### config.mk
export PLATFORM = ihp-sg13g2
export DESIGN_NAME = hazard_unit
export DESIGN_NICKNAME = d
export VERILOG_FILES = /design/src/rtl/hazard_unit.sv
export SDC_FILE = /design/constraint.sdc
export NUM_CORES = 1
export LEC_CHECK = 0
export ABC_AREA = 1
export BUFFER_PORTS_ARGS = -buffer_cell sg13g2_buf_4
export CAP_MARGIN = 10
export CORE_MARGIN = 35
export CORE_UTILIZATION = 30
export CTS_BUF_LIST = sg13g2_buf_2 sg13g2_buf_4 sg13g2_buf_8
export CTS_CLUSTER_SIZE = 8
export DETAILED_ROUTE_END_ITERATION = 8
export GPL_ROUTABILITY_DRIVEN = 0
export PLACE_DENSITY = 0.54
export SETUP_SLACK_MARGIN = 0.4
export SLEW_MARGIN = 20
export SYNTH_ARGS = -nofsm -noshare
export SYNTH_HDL_FRONTEND = slang
export SYNTH_SLANG_ARGS = --single-unit
### constraint.sdc
create_clock -name clk -period 2.2 [get_ports clk]
set_input_delay 0.44 -clock clk [delete_from_list [all_inputs] [get_ports clk]]
set_output_delay 0.44 -clock clk [all_outputs]
set_load 0.01 [all_outputs]
### src/rtl/hazard_unit.sv
// rtl/hazard_unit.sv - pipeline hazard unit: forwarding, stall/flush control, memory-wait FSM, counters
//
// Parameters:
//   WIDTH    width of the StallCount / FlushCount performance counters
//   TIMEOUT  memory-wait cycles allowed before the block locks into FAULT
// Ports:
//   clk, rst_n                        clock, synchronous active-low reset
//   Rs1D, Rs2D                        decode source registers
//   Rs1E, Rs2E, RdE                   execute source / destination registers
//   RdM, RdW, RegWriteM, RegWriteW    memory / writeback destinations and write enables
//   ResultSrcE, PCSrcE                load in execute, taken branch/jump in execute
//   MemReqM, MemReadyM                data-memory request in memory stage, memory ready
//   StallF/D/E/M, FlushD/E/W          stage-register hold and bubble controls
//   ForwardAE, ForwardBE              operand select: 00 regfile, 01 writeback, 10 memory
//   MemTimeout                        sticky memory-timeout fault flag
//   StallCount, FlushCount            saturating performance counters
module hazard_unit #(
    parameter int WIDTH   = 32,
    parameter int TIMEOUT = 16
) (
    input  logic             clk,
    input  logic             rst_n,
    input  logic [4:0]       Rs1D,
    input  logic [4:0]       Rs2D,
    input  logic [4:0]       Rs1E,
    input  logic [4:0]       Rs2E,
    input  logic [4:0]       RdE,
    input  logic [4:0]       RdM,
    input  logic [4:0]       RdW,
    input  logic             RegWriteM,
    input  logic             RegWriteW,
    input  logic             ResultSrcE,
    input  logic             PCSrcE,
    input  logic             MemReqM,
    input  logic             MemReadyM,
    output logic             StallF,
    output logic             StallD,
    output logic             StallE,
    output logic             StallM,
    output logic             FlushD,
    output logic             FlushE,
    output logic             FlushW,
    output logic [1:0]       ForwardAE,
    output logic [1:0]       ForwardBE,
    output logic             MemTimeout,
    output logic [WIDTH-1:0] StallCount,
    output logic [WIDTH-1:0] FlushCount
);

    typedef enum logic [1:0] {
        RUN      = 2'd0,
        MEM_WAIT = 2'd1,
        FAULT    = 2'd2
    } state_t;

    localparam int WCW = $clog2(TIMEOUT + 1);

    state_t           state;
    state_t           state_next;
    logic [WCW-1:0]   wait_cnt;
    logic [WCW-1:0]   wait_cnt_next;
    logic             mem_timeout_q;
    logic [WIDTH-1:0] stall_cnt;
    logic [WIDTH-1:0] flush_cnt;

    logic load_use;
    logic mem_miss;
    logic hold_all;     // freeze F..M and bubble W while memory is outstanding
    logic pipe_ctrl;    // normal branch / load-use handling applies this cycle
    logic count_flush;

    // x0 never matches: flushed execute bubbles carry RegWrite=1 with Rd=0.
    function automatic logic [1:0] fwd_sel(
        input logic [4:0] rs,
        input logic [4:0] rd_m,
        input logic       we_m,
        input logic [4:0] rd_w,
        input logic       we_w
    );
        if (we_m && (rd_m != 5'd0) && (rd_m == rs)) begin
            return 2'b10;
        end else if (we_w && (rd_w != 5'd0) && (rd_w == rs)) begin
            return 2'b01;
        end else begin
            return 2'b00;
        end
    endfunction

    always_comb begin
        ForwardAE = 2'b00;
        ForwardBE = 2'b00;
        if (rst_n) begin
            ForwardAE = fwd_sel(Rs1E, RdM, RegWriteM, RdW, RegWriteW);
            ForwardBE = fwd_sel(Rs2E, RdM, RegWriteM, RdW, RegWriteW);
        end
    end

    assign load_use = ResultSrcE && (RdE != 5'd0) && ((RdE == Rs1D) || (RdE == Rs2D));
    assign mem_miss = MemReqM && !MemReadyM;

    always_comb begin
        state_next    = state;
        wait_cnt_next = wait_cnt;
        hold_all      = 1'b0;
        pipe_ctrl     = 1'b0;
        count_flush   = 1'b0;
        StallF        = 1'b0;
        StallD        = 1'b0;
        StallE        = 1'b0;
        StallM        = 1'b0;
        FlushD        = 1'b0;
        FlushE        = 1'b0;
        FlushW        = 1'b0;

        if (!rst_n) begin
            // Bubble the pipeline while reset is held; no stage is held.
            FlushD = 1'b1;
            FlushE = 1'b1;
            FlushW = 1'b1;
        end else begin
            case (state)
                RUN: begin
                    count_flush = PCSrcE;
                    if (mem_miss) begin
                        hold_all      = 1'b1;
                        state_next    = MEM_WAIT;
                        wait_cnt_next = WCW'(1);
                    end else begin
                        pipe_ctrl = 1'b1;
                    end
                end
                MEM_WAIT: begin
                    if (MemReadyM) begin
                        // Exit cycle: the pipeline moves again this same cycle.
                        pipe_ctrl     = 1'b1;
                        count_flush   = PCSrcE;
                        state_next    = RUN;
                        wait_cnt_next = '0;
                    end else begin
                        hold_all      = 1'b1;
                        wait_cnt_next = wait_cnt + 1'b1;
                        if (wait_cnt >= WCW'(TIMEOUT - 1)) begin
                            state_next = FAULT;
                        end
                    end
                end
                FAULT: begin
                    hold_all = 1'b1;
                end
                default: begin
                    state_next = RUN;
                end
            endcase

            if (hold_all) begin
                StallF = 1'b1;
                StallD = 1'b1;
                StallE = 1'b1;
                StallM = 1'b1;
                FlushW = 1'b1;
            end else if (pipe_ctrl) begin
                // A taken branch squashes the dependent instruction anyway,
                // so it wins over a simultaneous load-use stall.
                if (PCSrcE) begin
                    FlushD = 1'b1;
                    FlushE = 1'b1;
                end else if (load_use) begin
                    StallF = 1'b1;
                    StallD = 1'b1;
                    FlushE = 1'b1;
                end
            end
        end
    end

    always_ff @(posedge clk) begin
        if (!rst_n) begin
            state         <= RUN;
            wait_cnt      <= '0;
            mem_timeout_q <= 1'b0;
            stall_cnt     <= '0;
            flush_cnt     <= '0;
        end else begin
            state    <= state_next;
            wait_cnt <= wait_cnt_next;
            if (state_next == FAULT) begin
                mem_timeout_q <= 1'b1;
            end
            if (StallD && (stall_cnt != '1)) begin
                stall_cnt <= stall_cnt + 1'b1;
            end
            if (count_flush && (flush_cnt != '1)) begin
                flush_cnt <= flush_cnt + 1'b1;
            end
        end
    end

    assign MemTimeout = mem_timeout_q;
    assign StallCount = stall_cnt;
    assign FlushCount = flush_cnt;

endmodule
==> metrics.cfg, run 1 <==
[status]
status=complete, but fails checks
violations=fanout limit, setup timing

[setup_path]
critical_path_class=reg -> reg
cpPeakStageDelay_ns=0.19
path_common_cell=buf_1
endpoint_kind=flop
path_buf_inv=21
crit_family=buffers and inverters
cp.required_ns=2.30
cp.arrival_ns=2.32
worstPathMaxFanout=3
cp-start-kind=flop
critPathSlowestCell=dfrbpq_2

[finish]
drive_gt1_share_pct=34.3
fin_cells=928
nets=958
syn2layout_area_growth_pct=55.9
antenna_cells=0
nFillCells=1598

[synth]
yosys.cell_types.count=29
ys_ff_latch=72
syn_inst=591
synth_area_sq_um=8090
seq_area_frac_synth_pct=43.6
yosysWarnings=1
synth.avg_cell_area_sq_um=13.7

[placement]
dp_worst_setup_slack_ns=-0.158
dp.cells=803
io_buffer_count=118
hpwl_um=17300

[floorplanning]
die_x_um=234
rows=42
dieArea_sq_um=54900
coreArea_sq_um=26100
io_pins=119
tap_cells=0
start_util_pct=31.0
die_h_um=234

[timing]
final-setup-viol-count=2
rsz0062_at_grt=yes
hold_violations=0
setup_ws_ns=-0.0129
max_slew.worst_pin.slew_ns=0.315
drv_slew=0
max_freq_mhz=452
drv_fanout=1
max-slew-margin-rel_pct=87.4
finalWorstPathRequiredPeriod_ns=2.21
fin_skew_ns=0.00943
period_share_pct=101

[clocking]
cts_tree=built
cts_max_path_buffers=2
h-tree-depth=4
clk_latency_ns=0.23
clkTransAtPathRegs_ns=0.03
cts_sinks=72
root_buffer=buf_8
cts-buffers-inserted=17
holdBufCountCts=0

[pwr]
leakage_nw=913
power_density_nw_per_um2=242
ir_worst_vdd_uv=10100

[grt]
grt_use_total_pct=5.36
use_metal3_pct=7.89
grt_most_used_layer=Metal2
grt_pass1_wl_um=33300
grt_max_degree=17
grt_pass1_vias=4709
gr-usage-metal2_pct=14.2
grt_antenna_before_repair=0
grt_overflow_total=0
use_metal4_pct=0.0468

[drt]
wirelength_um=22800
via_per_inst=5.10
final_antenna_net_count=0
vias=4734
firstDrtPassIters=4
first_iter_violations=207
wl_per_cell_um=24.5
route.detailed.drc=0

[min_path]
hp-class=reg -> reg

[run]
drv_cap=0

## sequential cells by signal, indices dropped and copies added (netlist names)
name and count:
FlushCount 32, MemTimeout 1, StallCount 32, state 2, wait_cnt 5
## kinds of logic after synthesis
family | share of synthesized area, %
buf+inv | 8.52
xor+xnor | 7.54
simple gates | 31.2
compound gates | 9.04
other cells | 0.0897
flops | 43.6
## final cells by class
class                      instances  area [sq um]  share of cell area [%]
tie                               72           523                    4.14
sequential                        72          3540                    28.1
clock buffer                      24           464                    3.68
clock inverter                     8          43.5                   0.345
multi-input combinational        414          4330                    34.3
inverter                          81           461                    3.65
timing repair buffer             257          3250                    25.8
## cells in the mapped netlist, drive strengths merged
| library cell | number | area share [%] |
|---|---|---|
| nor2 | 65 | 5.8 |
| nor3 | 23 | 3.3 |
| and2 | 2 | 0.22 |
| nand3 | 50 | 5.6 |
| buf | 23 | 3.1 |
| and4 | 1 | 0.18 |
| nor2b | 23 | 2.7 |
| a21oi | 60 | 6.7 |
| inv | 81 | 5.4 |
| xor2 | 17 | 3.1 |
| nand2 | 98 | 9.0 |
| nand2b | 2 | 0.22 |
| a21o | 1 | 0.16 |
| nand3b | 2 | 0.31 |
| o21ai | 14 | 1.6 |
| xnor2 | 25 | 4.5 |
| nand4 | 19 | 2.6 |
| dfrbpq | 72 | 44 |
| nor4 | 8 | 1.3 |
| a22oi | 3 | 0.40 |
| tiehi | 1 | 0.090 |
| a221oi | 1 | 0.18 |
## tightest hold or removal path, delay by kind of cell (launching register included)
kind	cells	cell delay, ns
DFF	1	0.17
AOI/OAI and AO/OA	1	0.04
and+or+nand+nor	1	0.04
## repair_timing
action | 4_1_cts | 5_1_grt
setup buffers | 69 | 24
gates resized for setup | 75 | 70
pin swaps | 44 | 57
setup endpoints to repair | 66 | 66
## metrics by stage
step | TNS (ns) | util, % | hold WS, ns | power [mW] | cell area [sq um]
6_report | -0.0152 | 48.4 | 0.290 | 3.05 | 12600
2_1_floorplan | 0 | - | 0.269 | 1.91 | 8820
3_3_place_gp | -3.17 | 40.6 | 0.282 | 2.00 | 10600
5_1_grt | -7.95 | 48.4 | 0.310 | 3.16 | 12600
3_5_place_dp | -2.66 | 40.6 | 0.283 | 2.00 | 10600
4_1_cts | -1.08 | 46.5 | 0.291 | 3.08 | 12100
## path summary, 6_finish.rpt
check                              from  cells past startpoint                    endpoint  slack (ns)
min            wait_cnt[2]$_SDFFE_PN0P_                      2    wait_cnt[2]$_SDFFE_PN0P_        0.29
max reg2reg  StallCount[1]$_SDFFE_PN0P_                     26  StallCount[3]$_SDFFE_PN0P_       -0.01
min reg2reg    wait_cnt[2]$_SDFFE_PN0P_                      2    wait_cnt[2]$_SDFFE_PN0P_        0.29
max          StallCount[1]$_SDFFE_PN0P_                     26  StallCount[3]$_SDFFE_PN0P_       -0.01
## layout by cell type (no fill, tap or decap), types with 8 or more instances in the layout
master / n
nor2_1: 41
dfrbpq_2: 8
nand2_2: 43
buf_4: 114
nand3_1: 50
buf_8: 40
nor2_2: 24
a21oi_1: 29
buf_1: 100
nor2b_2: 8
xor2_1: 17
nor2b_1: 15
buf_2: 23
tiehi: 72
nand4_1: 19
inv_1: 82
o21ai_1: 14
dfrbpq_1: 64
nor3_2: 13
nor3_1: 10
a21oi_2: 31
xnor2_1: 25
nand2_1: 55
## metal layers
layer / routed length [um] / up-vias
Metal5: 0 / -
Metal4: 392 / 0
Metal2: 13500 / 2075
Metal1: - / 2578
Metal3: 8830 / 81
## report_power, final
group	internal (mW)	switching [mW]
Combinational	0.123	0.124
Clock	0.633	0.388
Sequential	1.78	0.00324
No activity file was read; power rests on OpenSTA's default activity.
==> run 2, diff against run 1 <==
--- a/config.mk
+++ b/config.mk
@@ -14,6 +14,8 @@
 export CTS_CLUSTER_SIZE = 8
 export DETAILED_ROUTE_END_ITERATION = 8
 export GPL_ROUTABILITY_DRIVEN = 0
+export GPL_TIMING_DRIVEN = 0
+export MAX_ROUTING_LAYER = Metal4
 export PLACE_DENSITY = 0.54
 export SETUP_SLACK_MARGIN = 0.4
 export SLEW_MARGIN = 20
==> run 2 against run 1 <==
Compared with the run above: the flow still finishes with violations (fanout limit, setup timing); clock skew shrank 0.0025 ns; total power grew 1.9%; core utilization grew 4.0 points; critical path type unchanged; critical endpoint is now StallCount[14]$_SDFFE_PN0P_; highest routed layer unchanged.
==> metrics.cfg, run 2 (synthesis results as in run 1) <==
[setup_path]
critical_path_class=reg -> reg
critPathSlowestCell=dfrbpq_2
path_common_cell=buf_1
worstPathMaxFanout=2
rr_startpoint=StallCount[1]$_SDFFE_PN0P_
r2r_cells=32
rrSetupSlack_ns=-0.55
r2r-end=StallCount[14]$_SDFFE_PN0P_
cp.required_ns=2.32
cpPeakStageDelay_ns=0.20
startpoint=StallCount[1]$_SDFFE_PN0P_
cp-start-kind=flop
cp.arrival_ns=2.87
endpoint=StallCount[14]$_SDFFE_PN0P_
endpoint_kind=flop

[finish]
final_core_util_pct=52.4
nFillCells=1496
layout_common_cells=buf_1 (160), buf_4 (117), inv_1 (83)
nets=1043
antenna_cells=0
syn2layout_area_growth_pct=68.9
drive_gt1_share_pct=32.5
final_common_cell=buf_1

[clocking]
clkTransAtPathRegs_ns=0.03
h-tree-depth=4
cts_tree=built
clk_latency_ns=0.24
cts_max_path_buffers=2
root_buffer=buf_8
cts-buffers-inserted=17
cts_sinks=72
holdBufCountCts=0

[grt]
gr-usage-metal2_pct=16.2
use_metal4_pct=0.398
grt_pass1_wl_um=37700
grt_antenna_before_repair=0
grt_overflow_total=0
grt_most_used_layer=Metal2
grt_max_degree=17
use_metal3_pct=8.74
grt_use_total_pct=8.46
grt_pass1_vias=5182

[run]
drv_cap=0

[floorplanning]
rows=42
die_h_um=234
tap_cells=0
die_x_um=234
io_pins=119
dieArea_sq_um=54900
start_util_pct=31.0
coreArea_sq_um=26100

[pwr]
p_sw_mw=0.538
power_density_nw_per_um2=227
ir_worst_vdd_uv=6010
seq_power_share_pct=57.4
pwr-share-clk_pct=33.2
combPwrFrac_pct=9.4
switching_share_pct=17.3
p_int_mw=2.57
leakage_nw=875

[timing]
drv_fanout=1
period_share_pct=125
final-setup-viol-count=62
setup-tns-final_ns=-8.82
setup_ws_ns=-0.545
rsz0062_at_grt=yes
hold_violations=0
drv_slew=0
max_slew.worst_pin.slew_ns=0.481
max_freq_mhz=364
max-slew-margin-rel_pct=80.8
finalWorstPathRequiredPeriod_ns=2.75
fin_skew_ns=0.00691

[placement]
io_buffer_count=118
hpwl_um=18600

[drt]
first_iter_violations=226
via_per_inst=5.11
vias=5173
final_antenna_net_count=0
firstDrtPassIters=4
route.detailed.drc=0
wirelength_um=26200
wl_per_cell_um=25.9

[status]
violations=fanout limit, setup timing
status=complete, but fails checks

[min_path]
hp-class=reg -> reg

[run 2: cell types whose count changed in the layout (fill, tap and decap cells not counted), moves of 7 or more]
cell	change
a21oi_1	+7
buf_2	+16
buf_1	+60
buf_8	-10
buf_16	+16
a21oi_2	-7
[run 2: how the worst min path moves through the flow]
stage                             start                       end  slack (ns)  cells past startpoint
3_5_place_dp   wait_cnt[2]$_SDFFE_PN0P_  wait_cnt[2]$_SDFFE_PN0P_        0.28                      2
2_1_floorplan  wait_cnt[1]$_SDFFE_PN0P_  wait_cnt[1]$_SDFFE_PN0P_        0.27                      2
4_1_cts        wait_cnt[2]$_SDFFE_PN0P_  wait_cnt[2]$_SDFFE_PN0P_        0.29                      2
5_1_grt        wait_cnt[2]$_SDFFE_PN0P_  wait_cnt[2]$_SDFFE_PN0P_        0.31                      2
6_report       wait_cnt[2]$_SDFFE_PN0P_  wait_cnt[2]$_SDFFE_PN0P_        0.29                      2
3_3_place_gp   wait_cnt[2]$_SDFFE_PN0P_  wait_cnt[2]$_SDFFE_PN0P_        0.28                      2
[run 2: power by group through the flow]
| stage | clock network (mW) | registers [mW] | logic, mW |
|---|---|---|---|
| detailed placement | 0 | 1.80 | 0.222 |
| finish | 1.03 | 1.78 | 0.293 |
| floorplan | 0 | 1.80 | 0.112 |
| global route | 1.11 | 1.78 | 0.317 |
| global placement | 0 | 1.80 | 0.209 |
| CTS | 1.04 | 1.78 | 0.272 |
[run 2: repair_timing]
| item | CTS | global route |
|---|---|---|
| pin swaps | 41 | 58 |
| resized for setup | 107 | 69 |
| setup buffers | 152 | 28 |
| endpoints found under the setup margin | 68 | 69 |
[run 2: final cells by class]
type | instances | area [sq um] | share of cell area [%]
multi-input combinational | 414 | 4270 | 31.3
timing repair buffer | 319 | 3910 | 28.6
sequential | 72 | 3540 | 25.9
tie | 72 | 523 | 3.82
clock buffer | 24 | 464 | 3.40
inverter | 81 | 459 | 3.36
buffer | 23 | 450 | 3.29
clock inverter | 8 | 43.5 | 0.319
[run 2: routing by layer]
| metal | part of all wire (%) | up-vias | wire [um] |
|---|---|---|---|
| Metal5 | 0 | - | 0 |
| Metal2 | 58 | 2287 | 15100 |
| Metal1 | - | 2742 | - |
| Metal4 | 4.8 | 0 | 1250 |
| Metal3 | 37 | 144 | 9830 |
[run 2: worst max-delay path, delay by kind of cell, from the launching register on]
kind,cells,cell delay [ns]
AO/OA/AOI/OAI,1,0.11
buffers and inverters,25,1.78
flip-flops,1,0.20
AND/OR/NAND/NOR,6,0.55
[run 2: through the flow]
step	power [mW]	cells	worst slack [ns]	instance area, sq um	hold slack, ns
after global routing	3.21	1013	-0.754	13700	0.308
final	3.11	1013	-0.545	13700	0.295
after global placement	2.01	780	-0.277	10500	0.284
after detailed placement	2.03	801	-0.856	10700	0.285
after floorplan	1.91	662	0.256	8820	0.269
after CTS	3.10	985	-0.249	13000	0.293
==> run 3, diff against run 2 <==
--- a/config.mk
+++ b/config.mk
@@ -5,7 +5,6 @@
 export SDC_FILE = /design/constraint.sdc
 export NUM_CORES = 1
 export LEC_CHECK = 0
-export ABC_AREA = 1
 export BUFFER_PORTS_ARGS = -buffer_cell sg13g2_buf_4
 export CAP_MARGIN = 10
 export CORE_MARGIN = 35
==> run 3 against run 2 <==
Compared with the run above: the flow finishes with violations (fanout limit); global-route usage decreased by 1.3 points; first-iteration DRC count decreased by 38%; wire length decreased by 17%; cell area decreased by 18%; sequential share of layout area rose by 5.5 points; clock skew about the same; count of clock-buffer cells in the layout shrank 7.
==> metrics.cfg, run 3 <==
[synth]
yosysTopAreaCell=dfrbpq_1
yosysWarnings=1
synth.avg_cell_area_sq_um=15.6
synth_top_area_share_pct=44.0
synth.most_common_cell=dfrbpq_1
synthTopCellsByArea=dfrbpq_1 (44%), xor2_1 (7.8%), nor2_1 (6.3%)
ys_ff_latch=72
synthFlopType=dfrbpq_1
synthTopCellsByCount=dfrbpq_1 (72), nor2_1 (70), xor2_1 (43)
seq_area_frac_synth_pct=44.0
synth_area_sq_um=8010
syn_inst=513
yosys.cell_types.count=32

[finish]
drive_gt1_share_pct=22.2
nFillCells=1627
antenna_cells=0
syn2layout_area_growth_pct=40.3
final_common_cell=buf_4
fin_cells=766
layout_common_cells=buf_4 (116), dfrbpq_1 (72), tiehi (72)
final_core_util_pct=43.4
nets=803

[timing]
max_freq_mhz=529
finalWorstPathRequiredPeriod_ns=1.89
max_slew.worst_pin.slew_ns=0.293
max-slew-margin-rel_pct=88.3
final-setup-viol-count=0
hold_violations=0
period_share_pct=85.9
drv_fanout=1
rsz0062_at_grt=yes
fin_skew_ns=0.00658
drv_slew=0

[drt]
wl_metal2_um=11000
final_antenna_net_count=0
vias=4226
wl_metal3_um=10200
wirelength_um=21700
wl_per_cell_um=28.3
first_iter_violations=141
firstDrtPassIters=4
wl_metal4_um=436
route.detailed.drc=0
via_per_inst=5.52

[grt]
grt_max_degree=17
grt_pass1_vias=4383
grt_overflow_total=0
grt_antenna_before_repair=0
grt_pass1_wl_um=32000
grt_use_total_pct=7.19

[setup_path]
rrSetupSlack_ns=0.56
cp.required_ns=1.76
cp.arrival_ns=1.45
path_common_cell=buf_1
crit_family=buffers and inverters
cp-start-kind=input port
path_buf_inv=7
worstPathMaxFanout=3
timing.critical_path.cells=buf_16 > or4_1 > o21ai_1 > buf_1 > buf_1 > buf_1 > buf_1 > buf_1 > nor3_2 > or2_1 > buf_4
r2r-end=StallCount[25]$_SDFFE_PN0P_
rr_startpoint=StallCount[7]$_SDFFE_PN0P_
critical_path_class=in -> out
cpPeakStageDelay_ns=0.22
r2r_cells=9
endpoint_kind=output pin
critPathSlowestCell=or4_1

[clocking]
cts_max_path_buffers=2
holdBufCountCts=0
root_buffer=buf_8
cts-buffers-inserted=17
cts_tree=built
cts_sinks=72
clk_latency_ns=0.23
clkTransAtPathRegs_ns=0.03
h-tree-depth=4

[floorplanning]
tap_cells=0
rows=42
coreArea_sq_um=25900
dieArea_sq_um=54500
start_util_pct=30.9
die_x_um=233
die_h_um=233
io_pins=119

[status]
status=complete, but fails checks
violations=fanout limit

[run]
drv_cap=0

[min_path]
hp-start=wait_cnt[3]$_SDFFE_PN0P_
hp-class=reg -> reg
holdPathStages=2
whs_endpoint=wait_cnt[3]$_SDFFE_PN0P_

[pwr]
power_density_nw_per_um2=263
leakage_nw=978
ir_worst_vdd_uv=9140

[placement]
hpwl_um=17400
dp.cells=716
io_buffer_count=116

==> run 3: area by class of cell <==
type	instances	area (sq um)	share of cell area [%]
Buffer	27	314	2.79
Clock buffer	17	401	3.57
Clock inverter	8	43.5	0.388
Inverter	25	142	1.26
Multi-Input combinational cell	388	4170	37.1
Sequential cell	72	3530	31.4
Tie cell	72	523	4.65
Timing Repair Buffer	157	2110	18.8
==> run 3: worst max-delay path by stage <==
stage	to	start	cells after the start	slack (ns)
5_1_grt	FlushE	RdE[1]	11	0.24
3_5_place_dp	StallCount[30]$_SDFFE_PN0P_	rst_n	10	-0.008
2_1_floorplan	StallF	MemReadyM	7	0.49
4_1_cts	StallF	RdE[1]	10	0.34
6_report	FlushE	RdE[1]	11	0.31
3_3_place_gp	StallF	rst_n	8	0.17
==> run 3: metal layers <==
layer | track usage (%) | part of all wire, % | vias up
Metal5 | - | 0 | -
Metal4 | 0.0313 | 2.0 | 0
Metal3 | 9.06 | 47 | 95
Metal2 | 12.0 | 51 | 1888
Metal1 | - | - | 2243
==> run 3: kinds of logic after synthesis <==
kind of cell	synth area share (%)
flip-flops	44.0
AO/OA/AOI/OAI	6.16
AND/OR/NAND/NOR	30.8
XOR/XNOR	10.3
multiplexers	4.08
other	0.0906
buffers and inverters	4.49
==> run 3: worst reg2reg max path, delay by kind of cell, from the launching register on <==
kind          cells  stage delay (ns)
buf+inv           3             0.29
flops             1             0.22
mux               1             0.16
simple gates      5             0.84
==> run 3: where the power goes <==
part           total, mW  internal, mW  switching [mW]
logic              0.224         0.113           0.112
registers           1.78          1.78         0.00396
clock network      0.948         0.572           0.375
total               2.96          2.46           0.491
==> run 3: what timing repair did <==
item | CTS | global route
setup endpoints to repair | 22 | 34
resized for setup | 16 | 18
setup buffers | 18 | 7
pin swaps | 7 | 10
==> run 3: through the flow <==
step / setup WS [ns] / hold slack (ns) / total power, mW / instance area, sq um / setup TNS, ns
after global placement: 0.175 / 0.301 / 1.98 / 10200 / 0
final: 0.309 / 0.315 / 2.96 / 11200 / 0
after floorplan: 0.485 / 0.285 / 1.89 / 8520 / 0
after detailed placement: -0.00808 / 0.307 / 1.99 / 10300 / -0.0117
after CTS: 0.339 / 0.316 / 2.97 / 11000 / 0
after global routing: 0.243 / 0.344 / 3.06 / 11200 / 0
